$ cat src/rtl/regfile_pkg.sv
// Shared widths, index/word types and fixed register indices for the
// multi-port register file and its scoreboard.
package regfile_pkg;

  localparam int DATA_WIDTH_DEFAULT = 32;
  localparam int ADR_WIDTH_DEFAULT  = 5;

  typedef logic [ADR_WIDTH_DEFAULT-1:0]  reg_idx_t;
  typedef logic [DATA_WIDTH_DEFAULT-1:0] word_t;

  localparam int REG_ZERO        = 0;
  localparam int TAP_REG_DEFAULT = 10;

endpackage

$ cat src/rtl/regfile_scoreboard.sv
// Pending-write scoreboard: one busy bit per register, set by issue,
// cleared by writeback, with set winning over clear on the same index.
module regfile_scoreboard
  import regfile_pkg::*;
#(
  parameter int ADR_WIDTH = ADR_WIDTH_DEFAULT,
  parameter int NUM_RD    = 2
) (
  input  logic                             clk_i,
  input  logic                             rst_ni,
  input  logic [1:0]                       we_i,
  input  logic [1:0][ADR_WIDTH-1:0]        wa_i,
  input  logic                             iss_i,
  input  logic [ADR_WIDTH-1:0]             iss_addr_i,
  input  logic [NUM_RD-1:0][ADR_WIDTH-1:0] ra_i,
  output logic [NUM_RD-1:0]                busy_o
);

  localparam int DEPTH = 2 ** ADR_WIDTH;

  logic [DEPTH-1:0] r_busy;
  logic [DEPTH-1:0] w_busy_next;

  always_comb begin
    w_busy_next = r_busy;
    for (int i = 0; i < DEPTH; i++) begin
      if ((we_i[0] && wa_i[0] == ADR_WIDTH'(i)) || (we_i[1] && wa_i[1] == ADR_WIDTH'(i)))
        w_busy_next[i] = 1'b0;
      if (iss_i && iss_addr_i == ADR_WIDTH'(i))
        w_busy_next[i] = 1'b1;
    end
    w_busy_next[REG_ZERO] = 1'b0;
  end

  always_ff @(posedge clk_i or negedge rst_ni) begin
    if (!rst_ni) r_busy <= '0;
    else         r_busy <= w_busy_next;
  end

  // A writeback landing this cycle already satisfies the reader via bypass.
  for (genvar gi = 0; gi < NUM_RD; gi++) begin : g_busy_rd
    logic w_hit;
    assign w_hit      = (we_i[0] && wa_i[0] == ra_i[gi]) || (we_i[1] && wa_i[1] == ra_i[gi]);
    assign busy_o[gi] = rst_ni && r_busy[ra_i[gi]] && !w_hit;
  end

endmodule

$ cat src/rtl/regfile_mp.sv
// Two-write, NUM_RD-read register file with hard-wired zero register,
// same-cycle write-through bypass, a debug tap and a busy scoreboard.
module regfile_mp
  import regfile_pkg::*;
#(
  parameter int DATA_WIDTH = DATA_WIDTH_DEFAULT,
  parameter int ADR_WIDTH  = ADR_WIDTH_DEFAULT,
  parameter int NUM_RD     = 2,
  parameter int TAP_REG    = TAP_REG_DEFAULT
) (
  input  logic                              clk_i,
  input  logic                              rst_ni,
  input  logic [1:0]                        we_i,
  input  logic [1:0][ADR_WIDTH-1:0]         wa_i,
  input  logic [1:0][DATA_WIDTH-1:0]        wd_i,
  input  logic [NUM_RD-1:0][ADR_WIDTH-1:0]  ra_i,
  output logic [NUM_RD-1:0][DATA_WIDTH-1:0] rd_o,
  output logic [NUM_RD-1:0]                 busy_o,
  input  logic                              iss_i,
  input  logic [ADR_WIDTH-1:0]              iss_addr_i,
  output logic [DATA_WIDTH-1:0]             tap_o
);

  localparam int DEPTH = 2 ** ADR_WIDTH;

  logic [DATA_WIDTH-1:0] w_regs [DEPTH];

  function automatic logic [DATA_WIDTH-1:0] bypass(
    input logic                       rst_n,
    input logic [ADR_WIDTH-1:0]       a,
    input logic [1:0]                 we,
    input logic [1:0][ADR_WIDTH-1:0]  wa,
    input logic [1:0][DATA_WIDTH-1:0] wd,
    input logic [DATA_WIDTH-1:0]      stored
  );
    if (!rst_n || a == ADR_WIDTH'(REG_ZERO)) return '0;
    if (we[1] && wa[1] == a)                 return wd[1];
    if (we[0] && wa[0] == a)                 return wd[0];
    return stored;
  endfunction

  for (genvar gi = 0; gi < DEPTH; gi++) begin : g_reg
    if (gi == REG_ZERO) begin : g_zero
      assign w_regs[gi] = '0;
    end else begin : g_word
      logic [DATA_WIDTH-1:0] r_q;
      // Port 1 (load) is checked first so it wins a same-index collision.
      always_ff @(posedge clk_i or negedge rst_ni) begin
        if (!rst_ni)                                    r_q <= '0;
        else if (we_i[1] && wa_i[1] == ADR_WIDTH'(gi)) r_q <= wd_i[1];
        else if (we_i[0] && wa_i[0] == ADR_WIDTH'(gi)) r_q <= wd_i[0];
      end
      assign w_regs[gi] = r_q;
    end
  end

  for (genvar gi = 0; gi < NUM_RD; gi++) begin : g_rd
    assign rd_o[gi] = bypass(rst_ni, ra_i[gi], we_i, wa_i, wd_i, w_regs[ra_i[gi]]);
  end

  assign tap_o = bypass(rst_ni, ADR_WIDTH'(TAP_REG), we_i, wa_i, wd_i, w_regs[TAP_REG]);

  regfile_scoreboard #(
    .ADR_WIDTH (ADR_WIDTH),
    .NUM_RD    (NUM_RD)
  ) u_scoreboard (
    .clk_i      (clk_i),
    .rst_ni     (rst_ni),
    .we_i       (we_i),
    .wa_i       (wa_i),
    .iss_i      (iss_i),
    .iss_addr_i (iss_addr_i),
    .ra_i       (ra_i),
    .busy_o     (busy_o)
  );

endmodule

$ cat config.mk
export PLATFORM = ihp-sg13g2
export DESIGN_NAME = regfile_mp
export DESIGN_NICKNAME = d
export VERILOG_FILES = /design/src/rtl/regfile_pkg.sv /design/src/rtl/regfile_scoreboard.sv /design/src/rtl/regfile_mp.sv
export SDC_FILE = /design/constraint.sdc
export NUM_CORES = 2
export LEC_CHECK = 0
export ABC_AREA = 1
export BUFFER_PORTS_ARGS = -buffer_cell sg13g2_buf_2
export CAP_MARGIN = 40
export CORE_MARGIN = 22
export CORE_UTILIZATION = 55
export CTS_CLUSTER_SIZE = 7
export DETAILED_ROUTE_END_ITERATION = 12
export PLACE_DENSITY = 0.7
export REMOVE_ABC_BUFFERS = 1
export SYNTH_ARGS = -nofsm -noshare
export SYNTH_HDL_FRONTEND = slang
export SYNTH_SLANG_ARGS = --single-unit
export TNS_END_PERCENT = 5
$ cat constraint.sdc
create_clock -name clk_i -period 3.4 [get_ports clk_i]
set_clock_uncertainty 0.05 [all_clocks]
set_input_delay 0.17 -clock clk_i [delete_from_list [all_inputs] [get_ports clk_i]]
set_output_delay 0.17 -clock clk_i [all_outputs]
set_load 0.01 [all_outputs]
# Yosys cells after proc, flatten, opt, wreduce, memory -nomap -nowiden
# Cells that the tools add are included.
# W data, S select, Z words.
dict set report word_totals {
  regBits 1023
  input_bits 94
  elab_cells 537
}
dict set report op_classes {
  n_lt_le_gt_ge 4
  eq_ne 97
  muxes 169
  n_bitwise 2
  reduce_logical 203
}
# operator n
set op_table {}
lappend op_table {{$mux W32} 84}
lappend op_table {{$bmux W32 S5} 2}
lappend op_table {{$eq A5 B5 Y1 const B} 48}
lappend op_table {{$reduce_bool A2 Y1} 62}
lappend op_table {{$eq A5 B4 Y1 const B} 24}
lappend op_table {{$logic_and A1 B1 Y1} 101}
lappend op_table {{$mux W1} 81}
lappend op_table {{$eq A5 B3 Y1 const B} 12}
lappend op_table {{$logic_or A1 B1 Y1} 35}
lappend op_table {{$eq A5 B2 Y1 const B} 6}
lappend op_table {{$eq A5 B5 Y1} 4}
lappend op_table {{$eq A5 B1 Y1 const B} 3}
lappend op_table {{$ge A6 B6 Y1 const B} 2}
lappend op_table {{$lt A5 B6 Y1 const B} 2}
lappend op_table {{$not A5 Y6} 2}
lappend op_table {{$bmux W1 S5} 2}
lappend op_table {{$logic_not A5 Y1} 2}
lappend op_table {{$logic_not A1 Y1} 3}

# Logic depth before layout (Yosys ltp)
dict set report depth {
  depth_word 9
  mapped_depth 15
}

# By module
# Synthesis repeated with hierarchy kept, for this count alone.
dict set report unflattened {
  hier_cells 10131
  area_unflattened_um2 131924.3
}
# module instances cells_per_inst area_per_inst_um2 seq_area_each_um2
set by_module_without_submodules {}
lappend by_module_without_submodules {regfile_mp 1 9660 126192.7 48596.9}
lappend by_module_without_submodules {regfile_scoreboard 1 471 5731.7 1518.7}

# Worst setup path before layout
# No wires, ideal clock.
dict set report synth_timing {
  kind {input-to-output}
  startpoint {input ra_i[5] (netlist name)}
  endpoint {output rd_o[37] (netlist name)}
  arrival_ns 1.082
  t_required_ns 3.180
  setup_slack_ns 2.098
  cell_stages 13
  cell_sequence {buf_16 inv_4 buf_16 nor2_2 buf_8 buf_16 buf_16 nand2_1 nand3_1 nand3_1 a21oi_2 nand2_1 a21oi_1}
}
# element line_no
set synth_lines {}
lappend synth_lines {{start: declaration} regfile_mp.sv:16} ;# input logic [NUM_RD-1:0][ADR_WIDTH-1:0] ra_i,
lappend synth_lines {{end: declaration} regfile_mp.sv:17} ;# output logic [NUM_RD-1:0][DATA_WIDTH-1:0] rd_o,

==> flow_summary.json <==
{
  "synth_top_cell_by_area": "dfrbpq_1",
  "vias": 88656,
  "grt_pass1_wl_um": 717000,
  "core-area_mm2": 0.249,
  "grt_pass1_vias": 78950,
  "multiInputGateArea_mm2": 0.0635,
  "holdCritPathClass": "input pin to flip-flop",
  "drive_gt1_share_pct": 6.21,
  "cts_num_sinks": 1023,
  "initial_utilization_pct": 55.2,
  "firstDrtPassIters": 9,
  "dp_hpwl_um": 409000,
  "endpoint_kind": "output pin",
  "ir_drop_v": 0.0134,
  "vias_per_cell": 7.66,
  "syn_avg_cell_area_um2": 13.0,
  "wl_per_cell_um": 45.4,
  "die_x_um": 544,
  "status": "finished with violations",
  "critical_path.most_common_cell": "buf_2",
  "regArea_mm2": 0.0501,
  "synth_top_area_share_pct": 36.4,
  "antenna_found_initial": 8,
  "finish.utilization_pct": 57.9,
  "cp_data_arrival_time_ns": 2.96,
  "route.detailed.drc": 0,
  "violations": "max-fanout violations",
  "numCtsBuffers": 196,
  "cp_cell_sequence": "dlygate4sd3_1, buf_2, inv_1, nor2_1, buf_2, o21ai_1, a21oi_1, buf_2",
  "setup_tns_ns": 0,
  "netlist_area_mm2": 0.138,
  "cts_max_path_buffers": 4,
  "slew_headroom_pct": 41.2,
  "cap_violations": 0,
  "period_share_pct": 93.6,
  "synthTopCellsByArea": "dfrbpq_1, o21ai_1, nand2_1, a21oi_1, nand3_1",
  "drt_iter0_markers": 11216,
  "die_h_um": 544,
  "taps": 0,
  "rows": 132,
  "area_delta_synth_final_pct": 4.97,
  "clk_pin_slew_ns": 0.02,
  "clk_latency_ns": 0.43,
  "rsz0062_at_grt": "false",
  "pre_cts_ws_ns": 0.376,
  "yosys_warnings": 1,
  "cts_root_buf": "buf_16",
  "fin_nets": 11642,
  "slowest_stage": "nor2_1",
  "setup_slack_ns": 0.219,
  "cts_htree_levels": 5,
  "worstPathMaxFanout": 8,
  "place.gp.congestion": 0.636,
  "drv_fanout": 2,
  "dieArea_mm2": 0.296,
  "path_class": "input pin to output pin",
  "final_common_cell": "nand2_1",
  "r2r_setup_slack_ns": 2.46,
  "finalSetupViolations": 0,
  "fillers": 14122,
  "grt_max_degree": 17,
  "period_needed_ns": 3.18,
  "p_per_area_mw_per_mm2": 288,
  "synth-seq-cells": 1023,
  "crit_required_ns": 3.18,
  "grt_overflow": 0,
  "drt_wl_total_um": 525000,
  "p_leak_uw": 7.33,
  "port_buffers": 191,
  "ys_seq_area_share_pct": 36.4,
  "cpPeakStageDelay_ns": 1.16,
  "ant_nets": 0,
  "timing.fmax_mhz": 314,
  "critPathLaunchType": "input pin",
  "tritoncts": "built",
  "layout_common_cells": "nand2_1, o21ai_1, buf_1",
  "grt_use_total_pct": 22.0,
  "hold_viol_final": 0,
  "drv_slew": 0,
  "synthCells": 10612,
  "synthDistinctLibCells": 32,
  "pin_count": 192,
  "tightest_slew_ns": 1.47
}
per-stage QoR:
step,power [µW],instances,hold WS [ns],cell area [µm²]
6_report,41600,11567,0.110,144000
5_1_grt,42500,11565,0.00144,144000
4_1_cts,41000,11559,0.00148,144000
3_5_place_dp,27800,11274,0.233,134000
3_3_place_gp,27600,11271,0.231,134000
2_1_floorplan,24800,9439,0.217,120000
timing repair:
item | in CTS | in global routing
setup buffers | 0 | 0
gates resized for setup | 0 | 0
hold buffers | 74 | 2
hold endpoints to repair | 181 | 2
where the power goes:
group	switching (µW)	internal [µW]
clock	4440	8980
sequential	1270	20200
combinational	4470	2230
cells by family after synthesis:
| kind of cell | share of synthesized area, % |
|---|---|
| and+or+nand+nor | 22.7 |
| AOI/OAI and AO/OA | 23.4 |
| buffers and inverters | 17.4 |
| DFF | 36.4 |
| xor gates and xnor gates | 0.106 |
area by class of cell:
cell class              count  area share [%]
multi-input cells        7400            44.0
flip-flops and latches   1023            34.7
repair buffers           1911            10.6
clock buffers             210            6.60
inverters                1016            4.10
diodes                      6          0.0226
clock inverters             1         0.00377
routing by layer:
layer   vias to the layer above  GRT usage (%)  wire, µm
Metal1                    37754              -         -
Metal2                    40910           45.5    185000
Metal3                     8996           35.9    232000
Metal4                      996           6.02     90100
Metal5                        -           1.78     17300
final timing paths:
kind | startpoint | end | cells past startpoint
worst max-delay path | rst_ni | rd_o[43] | 8
worst min-delay path | wd_i[34] | g_reg[6].g_word.r_q[2] | 5
worst max register to register | g_reg[5].g_word.r_q[21] | g_reg[5].g_word.r_q[21] | 3
worst min register to register | g_reg[7].g_word.r_q[31] | g_reg[7].g_word.r_q[31] | 2
max in group asynchronous | rst_ni | g_reg[7].g_word.r_q[24] | 10
min in group asynchronous | rst_ni | g_reg[10].g_word.r_q[10] | 2
flip-flops by register name, summed over array words and instances (netlist names):
signal	flops
g.g_word.r_q	992
u_scoreboard.r_busy	31
critical path, delay by kind of cell:
kind            cells  cell delay [ns]
buf+inv             5             1.37
simple gates        1             1.16
compound gates      2             0.25
cells in the mapped netlist (all sizes together):
master  instances
inv          1016
nand2        2072
a21o           25
nor2b          68
a21oi        1086
a221oi          1
o21ai        1947
nor3          114
nor2          718
nand3         936
xor2            1
dfrbpq       1023
nand4          12
a22oi         373
nand2b         37
buf          1173
and2            1
xnor2           9
(Power assumes the default switching activity.)
